===== config.mk =====
export PLATFORM = ihp-sg13g2
export DESIGN_NAME = uart_rx_core
export DESIGN_NICKNAME = d
export VERILOG_FILES = /design/src/rtl/uart_pkg.sv /design/src/rtl/uart_baud_tick.sv /design/src/rtl/uart_rx_core.sv
export SDC_FILE = /design/constraint.sdc
export NUM_CORES = 1
export LEC_CHECK = 0
export ABC_CLOCK_PERIOD_IN_PS = 3600
export BUFFER_PORTS_ARGS = -buffer_cell sg13g2_buf_2
export CAP_MARGIN = 25
export CORE_MARGIN = 35
export CORE_UTILIZATION = 61
export CTS_CLUSTER_DIAMETER = 40
export DETAILED_ROUTE_END_ITERATION = 8
export PLACE_DENSITY = 0.84
export SYNTH_ARGS = -nofsm -noshare
export SYNTH_HDL_FRONTEND = slang
export SYNTH_SLANG_ARGS = --single-unit

===== constraint.sdc =====
create_clock -name clk -period 3.6 [get_ports clk]
set_input_delay 0.18 -clock clk [delete_from_list [all_inputs] [get_ports clk]]
set_output_delay 0.18 -clock clk [all_outputs]
set_load 0.01 [all_outputs]

===== src/rtl/uart_pkg.sv =====
// Shared UART definitions: receiver/transmitter state encoding, frame width and
// baud-divider helpers.
package uart_pkg;

  localparam int UART_DATA_BITS = 8;

  typedef enum logic [2:0] {
    ST_IDLE,
    ST_START,
    ST_DATA,
    ST_PARITY,
    ST_STOP,
    ST_BREAK
  } uart_state_e;

  function automatic int uart_div(input int clk_freq, input int baud, input int os);
    return clk_freq / (baud * os);
  endfunction

  function automatic int uart_div_w(input int div);
    return (div > 1) ? $clog2(div) : 1;
  endfunction

endpackage


===== src/rtl/uart_baud_tick.sv =====
// Oversampling tick divider: counts 0..DIV-1 while enabled and pulses tick_o on the last count.
// clr_i holds the count at zero so the sampling phase restarts from the detected edge.
module uart_baud_tick
  import uart_pkg::*;
#(
  parameter int DIV = 1
) (
  input  logic clk,
  input  logic rst,
  input  logic en_i,
  input  logic clr_i,
  output logic tick_o
);
  localparam int W = uart_div_w(DIV);
  localparam logic [W-1:0] LAST = W'(DIV - 1);

  logic [W-1:0] cnt_q, cnt_d;

  assign tick_o = en_i && !clr_i && (cnt_q == LAST);

  always_comb begin
    cnt_d = cnt_q;
    if (clr_i) begin
      cnt_d = '0;
    end else if (en_i) begin
      cnt_d = tick_o ? '0 : cnt_q + 1'b1;
    end
  end

  always_ff @(posedge clk or negedge rst) begin
    if (!rst) cnt_q <= '0;
    else      cnt_q <= cnt_d;
  end

endmodule


===== src/rtl/uart_rx_core.sv =====
// Oversampling UART receiver (LSB-first 8N1) with a valid/ready holding register.
// Define UART_RX_PARITY_EN to add a parity bit (PARITY_ODD) and the parity_err pulse.
//
// state  | meaning
// IDLE   | waiting for a low line (only after the line has been seen high)
// START  | counting to mid start bit; a high sample there is a rejected glitch
// DATA   | sampling data bits at mid-bit, LSB first
// PARITY | sampling the parity bit (parity build only)
// STOP   | mid-stop decision: deliver byte or flag a framing error
// BREAK  | line held low after a framing error; wait for it to go high
module uart_rx_core
  import uart_pkg::*;
#(
  parameter int CLK_FREQ   = 50_000_000,
  parameter int BAUD       = 115_200,
  parameter int OVERSAMPLE = 16
`ifdef UART_RX_PARITY_EN
  ,
  parameter bit PARITY_ODD = 1'b0
`endif
) (
  input  logic                      clk,
  input  logic                      rst,
  input  logic                      uart_rx,
  output logic [UART_DATA_BITS-1:0] rx_data,
  output logic                      rx_valid,
  input  logic                      rx_ready,
  output logic                      frame_err,
`ifdef UART_RX_PARITY_EN
  output logic                      parity_err,
`endif
  output logic                      overrun_err
);
  localparam int DIV = uart_div(CLK_FREQ, BAUD, OVERSAMPLE);
  localparam int SW  = $clog2(OVERSAMPLE);
  localparam int BW  = $clog2(UART_DATA_BITS);
  localparam logic [SW-1:0] HALF_LAST = SW'(OVERSAMPLE / 2 - 1);
  localparam logic [SW-1:0] FULL_LAST = SW'(OVERSAMPLE - 1);
  localparam logic [BW-1:0] BIT_LAST  = BW'(UART_DATA_BITS - 1);
`ifdef UART_RX_PARITY_EN
  localparam uart_state_e AFTER_DATA = ST_PARITY;
`else
  localparam uart_state_e AFTER_DATA = ST_STOP;
`endif

  if (DIV < 1) begin : g_bad_div
    $error("uart_rx_core: CLK_FREQ/(BAUD*OVERSAMPLE) must be at least 1");
  end
  if ((OVERSAMPLE < 4) || (OVERSAMPLE % 2 != 0)) begin : g_bad_os
    $error("uart_rx_core: OVERSAMPLE must be even and >= 4");
  end

  uart_state_e               state_q, state_d;
  logic [1:0]                sync_q, prime_q;
  logic                      armed_q, armed_d;
  logic [SW-1:0]             scnt_q, scnt_d;
  logic [BW-1:0]             bit_q, bit_d;
  logic [UART_DATA_BITS-1:0] shift_q, shift_d, data_q, data_d;
  logic                      valid_q, valid_d, ferr_q, ferr_d, ovr_q, ovr_d;
  logic                      rxs, tick, samp, good;
`ifdef UART_RX_PARITY_EN
  logic                      par_bad_q, par_bad_d, perr_q, perr_d;
`endif

  // prime_q marks when the synchronizer holds real line samples rather than reset values
  assign rxs     = sync_q[1];
  assign armed_d = armed_q | (prime_q[1] & rxs);

  uart_baud_tick #(.DIV(DIV)) u_tick (
    .clk   (clk),
    .rst   (rst),
    .en_i  (state_q inside {ST_START, ST_DATA, ST_PARITY, ST_STOP}),
    .clr_i (state_q == ST_IDLE),
    .tick_o(tick)
  );

  assign samp = tick && (scnt_q == FULL_LAST);

  always_comb begin
    state_d = state_q;
    scnt_d  = scnt_q;
    bit_d   = bit_q;
    shift_d = shift_q;
    good    = 1'b0;
    ferr_d  = 1'b0;
`ifdef UART_RX_PARITY_EN
    par_bad_d = par_bad_q;
    perr_d    = 1'b0;
`endif
    if (tick && (state_q inside {ST_DATA, ST_PARITY, ST_STOP})) begin
      scnt_d = samp ? '0 : scnt_q + 1'b1;
    end
    case (state_q)
      ST_IDLE: begin
        scnt_d = '0;
        if (armed_q && !rxs) state_d = ST_START;
      end
      ST_START: if (tick) begin
        if (scnt_q == HALF_LAST) begin
          scnt_d  = '0;
          bit_d   = '0;
          state_d = rxs ? ST_IDLE : ST_DATA;
        end else begin
          scnt_d = scnt_q + 1'b1;
        end
      end
      ST_DATA: if (samp) begin
        shift_d = {rxs, shift_q[UART_DATA_BITS-1:1]};
        bit_d   = bit_q + 1'b1;
        if (bit_q == BIT_LAST) state_d = AFTER_DATA;
      end
`ifdef UART_RX_PARITY_EN
      ST_PARITY: if (samp) begin
        par_bad_d = ((^shift_q) ^ rxs) != PARITY_ODD;
        state_d   = ST_STOP;
      end
`endif
      ST_STOP: if (samp) begin
        state_d = ST_IDLE;
        if (!rxs) begin
          ferr_d  = 1'b1;
          state_d = ST_BREAK;
        end
`ifdef UART_RX_PARITY_EN
        else if (par_bad_q) perr_d = 1'b1;
`endif
        else good = 1'b1;
      end
      ST_BREAK: if (rxs) state_d = ST_IDLE;
      default: state_d = ST_IDLE;
    endcase
  end

  // A byte completing on the same edge as an accept replaces the accepted one
  always_comb begin
    data_d  = data_q;
    valid_d = valid_q;
    ovr_d   = 1'b0;
    if (valid_q && rx_ready) valid_d = 1'b0;
    if (good) begin
      if (!valid_q || rx_ready) begin
        data_d  = shift_q;
        valid_d = 1'b1;
      end else begin
        ovr_d = 1'b1;
      end
    end
  end

  always_ff @(posedge clk or negedge rst) begin
    if (!rst) begin
      state_q <= ST_IDLE;
      sync_q  <= 2'b11;
      prime_q <= 2'b00;
      armed_q <= 1'b0;
      scnt_q  <= '0;
      bit_q   <= '0;
      shift_q <= '0;
      data_q  <= '0;
      valid_q <= 1'b0;
      ferr_q  <= 1'b0;
      ovr_q   <= 1'b0;
`ifdef UART_RX_PARITY_EN
      par_bad_q <= 1'b0;
      perr_q    <= 1'b0;
`endif
    end else begin
      state_q <= state_d;
      sync_q  <= {sync_q[0], uart_rx};
      prime_q <= {prime_q[0], 1'b1};
      armed_q <= armed_d;
      scnt_q  <= scnt_d;
      bit_q   <= bit_d;
      shift_q <= shift_d;
      data_q  <= data_d;
      valid_q <= valid_d;
      ferr_q  <= ferr_d;
      ovr_q   <= ovr_d;
`ifdef UART_RX_PARITY_EN
      par_bad_q <= par_bad_d;
      perr_q    <= perr_d;
`endif
    end
  end

  assign rx_data     = data_q;
  assign rx_valid    = valid_q;
  assign frame_err   = ferr_q;
  assign overrun_err = ovr_q;
`ifdef UART_RX_PARITY_EN
  assign parity_err  = perr_q;
`endif

endmodule

===== ihp-sg13g2_excerpts/config.mk =====
# Excerpt of ihp-sg13g2/config.mk
# A value set with ?= is a default, which the design's own settings replace.
export DONT_USE_CELLS += \
sg13g2_lgcp_1 \
sg13g2_sighold \
sg13g2_slgcp_1 \
sg13g2_dfrbp_2
export IO_PLACER_V ?= Metal2
export IO_PLACER_H ?= Metal3
export CORE_MARGIN ?= 17.5
export PLACE_DENSITY ?= 0.65
export MIN_ROUTING_LAYER    ?= Metal2
export MAX_ROUTING_LAYER    ?= Metal5

===== ihp-sg13g2_excerpts/tech.lef =====
# Excerpt of ihp-sg13g2/lef/sg13g2_tech.lef
LAYER Metal1
  TYPE ROUTING ;
  DIRECTION HORIZONTAL ;
  PITCH 0.42 ;
  WIDTH 0.16 ;
END Metal1
LAYER Metal2
  TYPE ROUTING ;
  DIRECTION VERTICAL ;
  PITCH 0.48 ;
  WIDTH 0.20 ;
END Metal2
LAYER Metal3
  TYPE ROUTING ;
  DIRECTION HORIZONTAL ;
  PITCH 0.42 ;
  WIDTH 0.20 ;
END Metal3
LAYER Metal4
  TYPE ROUTING ;
  DIRECTION VERTICAL ;
  PITCH 0.48 ;
  WIDTH 0.20 ;
END Metal4
LAYER Metal5
  TYPE ROUTING ;
  DIRECTION HORIZONTAL ;
  PITCH 0.42 ;
  WIDTH 0.20 ;
END Metal5
# Excerpt of ihp-sg13g2/lef/sg13g2_stdcell.lef
SITE CoreSite
  CLASS CORE ;
  SIZE 0.48 BY 3.78 ;
END CoreSite

===== ihp-sg13g2_excerpts/setRC.tcl =====
# Excerpt of ihp-sg13g2/setRC.tcl
# Resistance in kohm and capacitance in pF, per um of wire. Final timing uses extracted values instead.
set_layer_rc -layer Metal2 -resistance 2.53519E-03 -capacitance 1.69121E-04
set_layer_rc -layer Metal3 -resistance 1.54329E-03 -capacitance 1.82832E-04
set_layer_rc -layer Metal4 -resistance 6.31424E-04 -capacitance 1.66454E-04
set_layer_rc -layer Metal5 -resistance 6.84051E-04 -capacitance 8.57431E-05
set_wire_rc -signal -resistance 2.07259E-03 -capacitance 1.73072E-04
set_wire_rc -clock -resistance 2.48603E-03 -capacitance 1.44812E-04

===== ihp-sg13g2_excerpts/cells.lib =====
/* Excerpt of the cell library that the flow read, with its values unchanged. It holds, for a
   selection of cell families, the type with the most instances after synthesis (run 1). Some cells
   of the worst setup path after synthesis (run 1) are included. Delay tables are given for some
   arcs of that path. Other cells, attributes and tables are omitted. */
/* ihp-sg13g2/lib/sg13g2_stdcell_typ_1p20V_25C.lib */
library (sg13g2_stdcell_typ_1p20V_25C) {
  delay_model : table_lookup;
  capacitive_load_unit (1,pf);
  leakage_power_unit : "1pW";
  time_unit : "1ns";
  voltage_unit : "1V";
  input_threshold_pct_fall : 50;
  input_threshold_pct_rise : 50;
  nom_temperature : 25;
  nom_voltage : 1.2;
  output_threshold_pct_fall : 50;
  output_threshold_pct_rise : 50;
  slew_lower_threshold_pct_fall : 20;
  slew_lower_threshold_pct_rise : 20;
  slew_upper_threshold_pct_fall : 80;
  slew_upper_threshold_pct_rise : 80;
  operating_conditions (sg13g2_stdcell_typ_1p20V_25C) {
    process : 1;
    temperature : 25;
    voltage : 1.2;
  }
  lu_table_template (TIMING_DELAY_7x7ds1) {
    variable_1 : input_net_transition;
    variable_2 : total_output_net_capacitance;
  }
  cell (sg13g2_a21oi_1) {
    area : 9.072;
    cell_leakage_power : 114.477;
    pin (Y) {
      direction : "output";
      function : "!((A1*A2)+B1)";
      max_capacitance : 0.3;
    }
    pin (A1) {
      direction : "input";
      capacitance : 0.00301392;
      rise_capacitance : 0.00298592;
      fall_capacitance : 0.00304192;
    }
    pin (A2) {
      direction : "input";
      capacitance : 0.00304949;
      rise_capacitance : 0.00309582;
      fall_capacitance : 0.00300316;
    }
    pin (B1) {
      direction : "input";
      capacitance : 0.00287829;
      rise_capacitance : 0.0029488;
      fall_capacitance : 0.00280779;
    }
  }
  cell (sg13g2_buf_16) {
    area : 45.36;
    pin (X) {
      direction : "output";
      function : "A";
      max_capacitance : 4.8;
      timing () {
        related_pin : "A";
        timing_sense : positive_unate;
        timing_type : combinational;
        cell_fall (TIMING_DELAY_7x7ds1) {
          index_1 ("0.0186, 0.0966, 0.174, 0.3294, 0.6408, 1.263, 2.5074");
          index_2 ("0.001, 0.3744, 0.624, 1.0368, 1.728, 2.88, 4.8");
          values ( \
            "0.0631229, 0.12956, 0.165312, 0.223308, 0.320019, 0.480939, 0.749005", \
            "0.100157, 0.167888, 0.203552, 0.261638, 0.358405, 0.519348, 0.78702", \
            "0.124746, 0.194519, 0.230303, 0.288416, 0.385101, 0.546034, 0.813954", \
            "0.160312, 0.234926, 0.270804, 0.328902, 0.425571, 0.586231, 0.854067", \
            "0.208986, 0.292811, 0.329244, 0.386726, 0.482565, 0.643289, 0.910704", \
            "0.26891, 0.367907, 0.406347, 0.464199, 0.560185, 0.719694, 0.985989", \
            "0.346639, 0.465055, 0.50836, 0.569306, 0.66554, 0.826143, 1.0922" \
          );
        }
      }
    }
    pin (A) {
      direction : "input";
      capacitance : 0.0170499;
      rise_capacitance : 0.0173358;
      fall_capacitance : 0.016764;
    }
  }
  cell (sg13g2_dfrbpq_1) {
    area : 48.9888;
    cell_leakage_power : 510.516;
    pin (Q) {
      direction : "output";
      function : "IQ";
      max_capacitance : 0.3;
    }
    pin (CLK) {
      direction : "input";
      capacitance : 0.00276968;
      rise_capacitance : 0.00296935;
      fall_capacitance : 0.00253673;
    }
    pin (D) {
      direction : "input";
      capacitance : 0.00141962;
      rise_capacitance : 0.00140953;
      fall_capacitance : 0.00142972;
    }
    pin (RESET_B) {
      direction : "input";
      capacitance : 0.00508666;
      rise_capacitance : 0.00509659;
      fall_capacitance : 0.00507838;
    }
    ff (IQ,IQN) {
      clear : "RESET_B'";
      clocked_on : "CLK";
      next_state : "D";
    }
  }
  cell (sg13g2_mux2_1) {
    area : 18.144;
    cell_leakage_power : 246.339;
    pin (X) {
      direction : "output";
      function : "(!S*A0)+(S*A1)";
      max_capacitance : 0.3;
    }
    pin (A0) {
      direction : "input";
      capacitance : 0.00278055;
      rise_capacitance : 0.00282301;
      fall_capacitance : 0.00273808;
    }
    pin (A1) {
      direction : "input";
      capacitance : 0.00288461;
      rise_capacitance : 0.0029269;
      fall_capacitance : 0.00284232;
    }
    pin (S) {
      direction : "input";
      capacitance : 0.00505031;
      rise_capacitance : 0.00509659;
      fall_capacitance : 0.00500403;
    }
  }
  cell (sg13g2_nand2_1) {
    area : 7.2576;
    cell_leakage_power : 81.2456;
    pin (Y) {
      direction : "output";
      function : "!(A*B)";
      max_capacitance : 0.3;
    }
    pin (A) {
      direction : "input";
      capacitance : 0.00288593;
      rise_capacitance : 0.00292764;
      fall_capacitance : 0.00284422;
    }
    pin (B) {
      direction : "input";
      capacitance : 0.00297812;
      rise_capacitance : 0.00309603;
      fall_capacitance : 0.0028602;
    }
  }
  cell (sg13g2_nor4_2) {
    area : 21.7728;
    pin (Y) {
      direction : "output";
      function : "!(A+B+C+D)";
      max_capacitance : 0.6;
      timing () {
        related_pin : "C";
        timing_sense : negative_unate;
        timing_type : combinational;
        cell_rise (TIMING_DELAY_7x7ds1) {
          index_1 ("0.0186, 0.0966, 0.174, 0.3294, 0.6408, 1.263, 2.5074");
          index_2 ("0.001, 0.0468, 0.078, 0.1296, 0.216, 0.36, 0.6");
          values ( \
            "0.0914896, 0.366506, 0.550948, 0.855455, 1.36546, 2.2153, 3.6316", \
            "0.115165, 0.392629, 0.577629, 0.883228, 1.39341, 2.24354, 3.6603", \
            "0.13108, 0.416917, 0.602156, 0.908036, 1.41844, 2.26848, 3.6865", \
            "0.153907, 0.466131, 0.653109, 0.959166, 1.47017, 2.32141, 3.73868", \
            "0.184139, 0.555214, 0.753106, 1.06475, 1.57717, 2.42881, 3.84633", \
            "0.230443, 0.693614, 0.92144, 1.25852, 1.78741, 2.64101, 4.05772", \
            "0.308915, 0.898428, 1.17894, 1.57503, 2.16212, 3.05847, 4.48963" \
          );
        }
      }
    }
    pin (A) {
      direction : "input";
      capacitance : 0.00575888;
      rise_capacitance : 0.00569235;
      fall_capacitance : 0.0058254;
    }
    pin (B) {
      direction : "input";
      capacitance : 0.00571716;
      rise_capacitance : 0.00569981;
      fall_capacitance : 0.0057345;
    }
    pin (C) {
      direction : "input";
      capacitance : 0.00567206;
      rise_capacitance : 0.00570015;
      fall_capacitance : 0.00564397;
    }
    pin (D) {
      direction : "input";
      capacitance : 0.00553397;
      rise_capacitance : 0.00571868;
      fall_capacitance : 0.00534926;
    }
  }
}

; Word level (Yosys, flattened, before mapping)
; Index checks and enable logic that the tools add are counted.
[op_classes]
reduce_logical = 19
n_eq_ne = 16
bitwise_logic = 2
muxes = 33
addsub = 3
[ops]
columns = cell, count
row1 = 2-to-1 mux 3 bit, 11
row2 = 2-to-1 mux 4 bit, 4
row3 = 2-to-1 mux 5 bit, 3
row4 = case mux 3 bit (5 select lines), 1
row5 = 2-to-1 mux 1 bit, 11
row6 = "inequality test 2 bit, second input constant", 5
row7 = "equality test 3 bit, second input constant", 3
row8 = case mux 4 bit (2 select lines), 1
row9 = AND reduction 7 bit, 1
row10 = "equality test 3 x 2 -> 1 bit, second input constant", 2
row11 = logical AND 1 bit, 6
row12 = case mux 3 bit (2 select lines), 1
row13 = "adder 5 x 1 -> 5 bit, second input constant", 1
row14 = "equality test 5 bit, second input constant", 1
row15 = "adder 4 x 1 -> 4 bit, second input constant", 1
row16 = "equality test 4 x 3 -> 1 bit, second input constant", 1
row17 = "equality test 4 bit, second input constant", 1
row18 = "inequality test 2 x 1 -> 1 bit, second input constant", 2
row19 = AND reduction 2 bit, 2
row20 = AND reduction 4 bit, 1
row21 = nonzero test 2 bit, 2
row22 = nonzero test 4 bit, 1
row23 = "adder 3 x 1 -> 3 bit, second input constant", 1
row24 = "equality test 3 x 1 -> 1 bit, second input constant", 1
row25 = 7 further kinds, 9
[totals]
register_bits = 39
word_cells = 85

; Depth between registers and ports, before layout
; Gate-level depths: netlist (run 1).
[logic_depth]
ltp_word = 9
mapped_depth = 7
depth_no_buf = 4

; Modules after synthesis
; From an unflattened synthesis (run 1), not the netlist that was laid out.
[unflattened]
hier_cells = 170
area_unflattened_um2 = 3282.2
[by_module_without_submodules]
columns = mod, n_inst, seq_area_each_um2, area_each_um2, cells_per_inst
row1 = uart_rx_core, 1, 1665.6, 2788.7, 139
row2 = uart_baud_tick, 1, 244.9, 493.5, 31

; Worst setup path after synthesis (run 1)
; OpenSTA, ideal clock, no wires.
[synth_timing]
kind = register -> register
from = register u_tick.cnt_q[0]
to = register shift_q[1]
setup_slack_ns = 2.389
arrival_ns = 1.093
path_stages_with_launch = 8
n_path_buf = 3
cell_sequence = dfrbpq_1 buf_16 nand3b_1 buf_4 nor4_2 nand3_1 buf_4 mux2_1
[synth_between]
elab_chain_cells = 4
[synth_rtl]
columns = element, line_no
row1 = from (decl), uart_baud_tick.sv:17  ; logic [W-1:0] cnt_q, cnt_d;
row2 = from (signal assigned), uart_baud_tick.sv:32  ; else cnt_q <= cnt_d;
row3 = equality test 5 bit, uart_baud_tick.sv:19  ; assign tick_o = en_i && !clr_i && (cnt_q == LAST);
row4 = logical AND 1 bit, uart_baud_tick.sv:19
row5 = logical AND 1 bit, uart_rx_core.sv:77  ; assign samp = tick && (scnt_q == FULL_LAST);
row6 = AND reduction 2 bit (no source line), -
row7 = to (signal assigned), uart_rx_core.sv:174  ; shift_q <= shift_d;
row8 = to (decl), uart_rx_core.sv:58  ; logic [UART_DATA_BITS-1:0] shift_q, shift_d, data_q, data_d;
; No other way between the ends.
; A chain may end at the register's enable or synchronous reset.

; Worst setup path after layout (run 1)
[layout_timing]
from = register u_tick.cnt_q[1]
to = register shift_q[3]
; Same word-level chain as after synthesis.

; Cells and area after synthesis (run 1), for the excerpt's cell types
[synth_cells_by_type]
columns = cell_type, count, area_um2
row1 = dfrbpq_1, 39, 1910.6
row2 = mux2_1, 19, 344.7
row3 = nand2_1, 16, 116.1
row4 = a21oi_1, 11, 99.8
row5 = buf_16, 1, 45.4
row6 = nor4_2, 1, 21.8
row7 = types not in the excerpt (24), 96, 947.1
row8 = total, 183, 3485.4

; Worst setup path after synthesis (run 1), arc by arc
; OpenSTA, ideal clock, no wires.
[synth_path_start]
kind = register -> register
launch_clock_arrival_ns = 0.0000
[synth_arcs]
columns = cell_type, pins, edges, input_transition_ns, output_load_pF, cell_delay_ns
row1 = dfrbpq_1, CLK to Q, rise to fall, 0.0000, 0.0168, 0.1839
row2 = buf_16, A to X, fall to fall, 0.0597, 0.0293, 0.0877
row3 = nand3b_1, A_N to Y, fall to fall, 0.0229, 0.0064, 0.1109
row4 = buf_4, A to X, fall to fall, 0.0850, 0.0308, 0.1153
row5 = nor4_2, C to Y, fall to rise, 0.0399, 0.0209, 0.2180
row6 = nand3_1, B to Y, rise to fall, 0.2388, 0.0036, 0.1255
row7 = buf_4, A to X, fall to fall, 0.0820, 0.0430, 0.1224
row8 = mux2_1, S to X, fall to rise, 0.0485, 0.0014, 0.1296
[synth_path_end]
arrival_ns = 1.0932
t_required_ns = 3.4820
setup_slack_ns = 2.3888

==> results of run 1 <==
-- cells by family after synthesis --
kind of cell / synth area share [%]
AO/OA/AOI/OAI: 8.33
XOR/XNOR: 0.833
buffers and inverters: 5.15
flip-flops: 54.8
multiplexers: 9.89
other: 0.208
AND/OR/NAND/NOR: 20.8
-- registers in the layout, indices dropped and copies added, names as in the netlist --
name	cells
rx_data	8
shift_q	8
u_tick.cnt_q	5
scnt_q	4
bit_q	3
state_q	3
prime_q	2
sync_q	2
armed_q	1
frame_err	1
overrun_err	1
rx_valid	1
-- layer usage --
| metal | part of all wire [%] | vias up | GRT usage, % |
|---|---|---|---|
| Metal5 | 0 | - | 0 |
| Metal4 | 3.6 | 0 | 0 |
| Metal3 | 42 | 48 | 5.77 |
| Metal2 | 54 | 721 | 9.96 |
| Metal1 | - | 745 | - |
-- power by group through the flow --
stage	sequential, µW	clock, µW	combinational (µW)
detailed placement	666	0	109
global placement	662	0	99.7
CTS	659	191	110
floorplan	658	0	106
global route	661	204	122
finish	660	187	111
-- critical path: cells and delay by family (launching register included) --
family | cells | cell delay, ns
DFF | 1 | 0.27
and+or+nand+nor | 3 | 0.68
muxes | 1 | 0.18
buffers and inverters | 1 | 0.21
-- cells in the final DEF (no fill, tap or decap), drive strengths merged, types with 5 or more instances in the layout --
cell and count:
inv 9, buf 37, mux2 19, nand4 7
nand3 11, dfrbpq 39, o21ai 11, nor3 6
nand2 16, nor4 6, nor2 5, a21oi 11
-- area by class of cell --
type,instances,area [µm²],share of cell area (%)
clock buffers,9,131,3.52
clock inverters,1,5.44,0.147
inverters,8,43.5,1.17
multi-input cells,124,1390,37.4
flip-flops and latches,39,1910,51.4
tie cells,1,7.26,0.195
repair buffers,28,229,6.16
-- metrics by stage --
stage	area [µm²]	worst slack, ns	std cells
after global routing	3710	2.08	210
after floorplan	3490	2.39	183
after detailed placement	3580	2.17	200
after CTS	3710	2.15	210
final	3710	2.14	210
after global placement	3580	2.19	200
-- worst max-delay path by stage --
stage	slack (ns)	from	to	cells past startpoint
global placement	2.19	u_tick.cnt_q[1]	rx_data[6]	4
detailed placement	2.17	u_tick.cnt_q[1]	rx_data[5]	4
finish	2.14	u_tick.cnt_q[1]	shift_q[3]	5
floorplan	2.39	u_tick.cnt_q[0]	shift_q[1]	7
global route	2.08	u_tick.cnt_q[1]	rx_data[6]	4
CTS	2.15	u_tick.cnt_q[1]	rx_data[6]	4
==> impl_results.rst, run 1 <==
.. list-table::
   :header-rows: 1

   * - Metric
     - Value
   * - Max rail drop VDD
     - between 1.5 and 2 mV
   * - Routed wl Metal3
     - 2.44 mm
   * - Number of max-fanout violations in the final report
     - 0
   * - Number of standard cells after synthesis
     - 183
   * - Max-Slew Margin vs Limit
     - between 80% and 90%
   * - Via count
     - between 1500 and 2000
   * - I/O pin total
     - 15
   * - Final max-slew violation count
     - 0
   * - Leading post-synthesis cells by cell area
     - dfrbpq_1, mux2_1, nand2_1
   * - Total Nets Final
     - 215
   * - Buffers from clock root to sink, at most
     - 2
   * - Post-synthesis net count
     - roughly 190
   * - Core outline area
     - between 5000 and 6000 µm²
   * - PwrDens
     - around 260 nW/µm²
   * - Vert. Die Dim
     - 146 µm
   * - Data arrival time of the critical path
     - 1.57 ns
   * - Worst endpoint required time
     - 3.70 ns
   * - Setup slack of the most critical reg-to-reg path
     - around 2.1 ns
   * - Shortest period the worst path allows
     - 1.46 ns
   * - Number of gates resized after CTS
     - 0
   * - Hold slack
     - 0.0591 ns
   * - Number of iterations in the first detailed-routing pass
     - 4
   * - Detailed placer's ending HPWL
     - roughly 4.5 mm
   * - Initial antenna violation count
     - 0
   * - Remaining DRCs
     - 0
   * - Layout overhead on the synthesized area
     - 6.56%
   * - Seq/Total Area, Yosys
     - 54.8%
   * - Internal Power
     - slightly below 800 µW
   * - Area share of the largest cell type after synthesis
     - ~55%
   * - Skew-Pair Late Insertion Delay
     - about 0.23 ns
   * - Prevailing post-synth register cell
     - dfrbpq_1
   * - # diodes
     - 0
   * - Type of origin of the critical path
     - register
   * - Die Footprint
     - between 20000 and 25000 µm²
   * - Tap cell count
     - 0
   * - Setup Buffers After CTS
     - 0
   * - Outcome
     - finished, final reports clean
   * - Overall track demand over capacity in global routing
     - under 10%
   * - Setup violation total in the final timing report
     - 0
   * - Cells traversed along the worst timing path
     - nand3b_1, nor4_2, nand3_1, buf_1, mux2_1
   * - Metal2 Routed Length
     - roughly 3.2 mm
   * - Post-Syn Area
     - roughly 3500 µm²
   * - Switching power share of the total
     - roughly a fifth
   * - Pwr Total
     - 958 µW
   * - Routed wire length
     - between 5 and 6 mm
   * - Hold violation total from the final report
     - 0
   * - Via count of the first global-routing pass
     - between 1000 and 1500
   * - Root Buffer Master
     - buf_4
   * - Worst Path Class, Setup
     - reg2reg
   * - Ratio of cells with drive above 1 in the final layout
     - 11.4%
   * - Post-Syn Area per Cell
     - 19.0 µm²
   * - Top cells by instance count after synthesis
     - dfrbpq_1, mux2_1, nand2_1
   * - Min-delay worst type
     - in2reg
   * - Startpoint of the worst hold path
     - uart_rx
   * - Hold Crit Depth
     - 2
   * - Number of violations of the max-capacitance limit
     - 0
   * - Number of fillers in the final layout
     - around 240
   * - Initial DRC Count
     - ~110
   * - Maximum clock frequency
     - between 600 and 700 MHz
   * - Final ANT Viol Nets
     - 0
   * - Final period utilization
     - 40.6%
   * - Sink Count
     - 39
   * - TritonCTS clock tree
     - done
   * - Maximum number of pins on one net before global-route repair
     - 9
   * - Worst-path maximum fanout
     - 8
   * - Weighted congestion at the end of routability-driven global placement
     - 0.505
   * - Part of the total power dissipated in sequential elements
     - 68.9%
   * - Combinational fraction of design power
     - 11.6%
   * - Least-Margin Pin Slew
     - roughly 0.31 ns
   * - Clock group share of total power
     - ~20%
   * - Number of hold-repair buffers added at the cts stage
     - 0
   * - Distinct cell type count of the synthesized netlist
     - 30
   * - Final cell utilization of the core
     - about two thirds
   * - H-tree depth
     - 3
   * - Routed length per placed instance
     - 27.6 µm
   * - Worst reg2reg path depth
     - 5
   * - Crit path largest cell delay
     - around 0.30 ns
   * - Average via count per standard cell
     - around 7.2
   * - Terminating pin of the worst hold path
     - sync_q[0]
   * - Number of buffers created by CTS
     - 9
   * - Highest-delay cell along the critical path
     - nor4_2
   * - Die W
     - around 150 µm
   * - Routed wire length on Metal4
     - roughly 210 µm
   * - Worst setup skew after layout
     - between 0.008 and 0.009 ns
   * - R2r startpoint
     - u_tick.cnt_q[1]
   * - Wire length of the first global-routing pass
     - 9.28 mm
   * - Most frequent cell after synthesis
     - dfrbpq_1
   * - Setup Total Neg Slack
     - 0 ns
   * - Synth warnings
     - 1
   * - Clock-pin slew on the worst setup and hold paths
     - about 0.040 ns
   * - Net switching component of the power
     - 187 µW
   * - I/O Buffers
     - 14
   * - Leakage
     - approximately 0.13 µW
   * - Yosys reg bits
     - 39
   * - Starting density of the core
     - roughly 64%
   * - Cell taking the most area after synthesis
     - dfrbpq_1
   * - Setup repair after global routing missed its margin
     - false
   * - CP Capture Type
     - register
   * - Rows
     - 19
   * - Crit Reg-Reg Endpoint
     - shift_q[3]
   * - Total congestion overflow after global routing
     - 0
No activity file was read; power rests on OpenSTA's default activity.
==> run 2: changes to the inputs <==
--- a/config.mk
+++ b/config.mk
@@ -5,14 +5,14 @@
 export SDC_FILE = /design/constraint.sdc
 export NUM_CORES = 1
 export LEC_CHECK = 0
-export ABC_CLOCK_PERIOD_IN_PS = 3600
+export ABC_CLOCK_PERIOD_IN_PS = 1330
 export BUFFER_PORTS_ARGS = -buffer_cell sg13g2_buf_2
 export CAP_MARGIN = 25
 export CORE_MARGIN = 35
-export CORE_UTILIZATION = 61
+export CORE_UTILIZATION = 53
 export CTS_CLUSTER_DIAMETER = 40
 export DETAILED_ROUTE_END_ITERATION = 8
-export PLACE_DENSITY = 0.84
+export PLACE_DENSITY = 0.77
 export SYNTH_ARGS = -nofsm -noshare
 export SYNTH_HDL_FRONTEND = slang
 export SYNTH_SLANG_ARGS = --single-unit
==> constraint.sdc (replaced) <==
create_clock -name clk -period 1.33 [get_ports clk]
set_input_delay 0.0665 -clock clk [delete_from_list [all_inputs] [get_ports clk]]
set_output_delay 0.0665 -clock clk [all_outputs]
set_load 0.01 [all_outputs]
==> impl_results.rst, run 2 (same netlist as run 1, synthesis figures left out) <==
.. list-table::
   :header-rows: 1

   * - Metric
     - Value
   * - Type of origin of the critical path
     - register
   * - Total congestion overflow after global routing
     - 0 (unchanged)
   * - Final max-slew violation count
     - 0 (unchanged)
   * - Tap cell count
     - 0 (unchanged)
   * - # diodes
     - 0 (unchanged)
   * - Maximum clock frequency
     - 823 MHz (+20%)
   * - Routed wl Metal3
     - 2.60 mm (+6.5%)
   * - Skew-Pair Late Insertion Delay
     - 0.22 ns (about the same)
   * - Die W
     - 151 µm (+3.8%)
   * - CP Capture Type
     - register
   * - Terminating pin of the worst hold path
     - overrun_err
   * - Min-delay worst type
     - in2reg
   * - Final period utilization
     - 91.4% (+51 points)
   * - Weighted congestion at the end of routability-driven global placement
     - 0.491 (-2.7%)
   * - Via count
     - 1489 (-1.7%)
   * - Average via count per standard cell
     - 6.83 (-5.3%)
   * - Worst Path Class, Setup
     - reg2reg
   * - Max-Slew Margin vs Limit
     - 86.6% (-1.0 points)
   * - DP Cell Count
     - 207 (+3.5%)
   * - Number of max-fanout violations in the final report
     - 0 (unchanged)
   * - Setup Buffers After CTS
     - 0 (unchanged)
   * - Max rail drop VDD
     - 4.14 mV (+170%)
   * - Initial antenna violation count
     - 0 (unchanged)
   * - Highest metal layer used by the detailed router
     - Metal4
   * - Setup repair after global routing missed its margin
     - false
   * - Maximum number of pins on one net before global-route repair
     - 9 (unchanged)
   * - Number of buffers created by CTS
     - 9 (unchanged)
   * - Metal2 Routed Length
     - 3.06 mm (-2.9%)
   * - Routed wire length
     - 5.88 mm (+1.3%)
   * - Startpoint of the worst hold path
     - rx_ready
   * - Vert. Die Dim
     - 151 µm (+3.8%)
   * - Outcome
     - finished, final reports clean
   * - Clock-pin slew on the worst setup and hold paths
     - 0.05 ns (about the same)
   * - Routed length per placed instance
     - 27.0 µm (-2.4%)
   * - Worst-path maximum fanout
     - 8 (unchanged)
   * - Hold Crit Depth
     - 3 (+1)
   * - PwrDens
     - 683 nW/µm² (+160%)
   * - Final ANT Viol Nets
     - 0 (unchanged)
   * - R2r startpoint
     - u_tick.cnt_q[0]
   * - Buffers from clock root to sink, at most
     - 2 (unchanged)
   * - Worst setup skew after layout
     - 0.00847 ns (+0.000106 ns)
   * - Final worst setup slack
     - 0.115 ns (-2.02 ns)
   * - Via count of the first global-routing pass
     - 1499 (+1.8%)
   * - Setup violation total in the final timing report
     - 0 (unchanged)
   * - Post-Layout Inst Area
     - 3780 µm² (+1.9%)
   * - Setup Total Neg Slack
     - 0 ns (unchanged)
   * - Hold slack
     - 0.0694 ns (+0.0103 ns)
   * - Detailed placer's ending HPWL
     - 4.46 mm (-0.29%)
   * - Wire length of the first global-routing pass
     - 9.41 mm (+1.4%)
   * - Leading cell type in the layout, fill and taps excluded
     - dfrbpq_1
   * - Cell area reported after detailed placement
     - 3630 µm² (+1.5%)
   * - TritonCTS clock tree
     - done
   * - Initial DRC Count
     - 133 (+22%)
   * - Setup slack of the most critical reg-to-reg path
     - 0.11 ns (-2.02 ns)
   * - Number of iterations in the first detailed-routing pass
     - 4 (unchanged)
   * - Number of violations of the max-capacitance limit
     - 0 (unchanged)
   * - Data arrival time of the critical path
     - 1.32 ns (-0.25 ns)
   * - Hold violation total from the final report
     - 0 (unchanged)
   * - Crit Reg-Reg Endpoint
     - bit_q[1]
   * - Least-Margin Pin Slew
     - 0.335 ns (+0.0259 ns)
   * - I/O pin total
     - 15 (unchanged)
   * - Leakage
     - 0.161 µW (+25%)
   * - Starting density of the core
     - 57.2% (-7.2 points)
   * - Worst slack, placed
     - 0.0878 ns (-2.08 ns)
   * - Worst endpoint required time
     - 1.43 ns (-2.27 ns)
   * - Layout overhead on the synthesized area
     - 8.59%
   * - Routed wire length on Metal4
     - 215 µm (+3.4%)
   * - Shortest period the worst path allows
     - 1.22 ns (-0.248 ns)
   * - Most frequent cells in the layout
     - dfrbpq_1, buf_1, mux2_1
   * - Number of fillers in the final layout
     - 315 (+33%)
   * - Root Buffer Master
     - buf_4
   * - Filler-free cell count of the finished design
     - 218 (+3.8%)
   * - Ratio of cells with drive above 1 in the final layout
     - 11.9% (+0.50 points)
   * - Die Footprint
     - 22800 µm² (+7.7%)
   * - Core outline area
     - 6100 µm² (+13%)
   * - I/O Buffers
     - 14 (unchanged)
   * - H-tree depth
     - 3 (unchanged)
   * - Rows
     - 20 (+1)
   * - Total Nets Final
     - 223 (+3.7%)
   * - Overall track demand over capacity in global routing
     - 3.65% (-0.18 points)
   * - Sink Count
     - 39 (unchanged)
   * - Remaining DRCs
     - 0 (unchanged)
   * - Worst reg2reg path depth
     - 4 (-1)
## run 2: layout make-up
cell class,instances,area (µm²),share of cell area [%]
Tie cell,1,7.26,0.192
Clock inverter,1,5.44,0.144
Multi-Input combinational cell,124,1390,36.7
Inverter,8,43.5,1.15
Sequential cell,39,1910,50.5
Timing Repair Buffer,36,298,7.86
Clock buffer,9,131,3.45
## run 2: how the worst max path moves through the flow
stage | slack, ns | depth (start not counted) | end | start
2_1_floorplan | 0.12 | 7 | shift_q[1] | u_tick.cnt_q[0]
3_3_place_gp | 0.14 | 4 | rx_data[4] | u_tick.cnt_q[3]
3_5_place_dp | 0.09 | 4 | rx_data[4] | state_q[0]
4_1_cts | 0.07 | 4 | rx_data[4] | state_q[0]
5_1_grt | 0.004 | 5 | shift_q[4] | u_tick.cnt_q[3]
6_report | 0.11 | 4 | bit_q[1] | u_tick.cnt_q[0]
## run 2: through the flow
step | total power (µW) | util (%)
after floorplan | 2070 | -
after global placement | 2070 | 59.6
after detailed placement | 2090 | 59.6
after CTS | 2590 | 62.1
after global routing | 2690 | 62.1
final | 2580 | 62.1
## run 2: repair_timing
action,4_1_cts,5_1_grt
endpoints found under the setup margin,0,1
endpoints found under the hold margin,1,0
gates resized for setup,0,1
hold buffers,1,0
## run 2: worst max-delay path, cell delays in order (launching register included)
cell      delay, ns
dfrbpq_1       0.21
nand3b_1       0.19
or4_1          0.34
nor4_1         0.20
mux2_1         0.14
## run 2: metal layers
layer   vias up  GRT usage [%]
Metal1      757              -
Metal2      694           9.16
Metal3       38           5.80
Metal4        0              0
Metal5        -              0
## run 2: power by group
group	switching (µW)	internal, µW
clock network	251	250
registers	54.5	1710
logic	186	132
total	491	2090
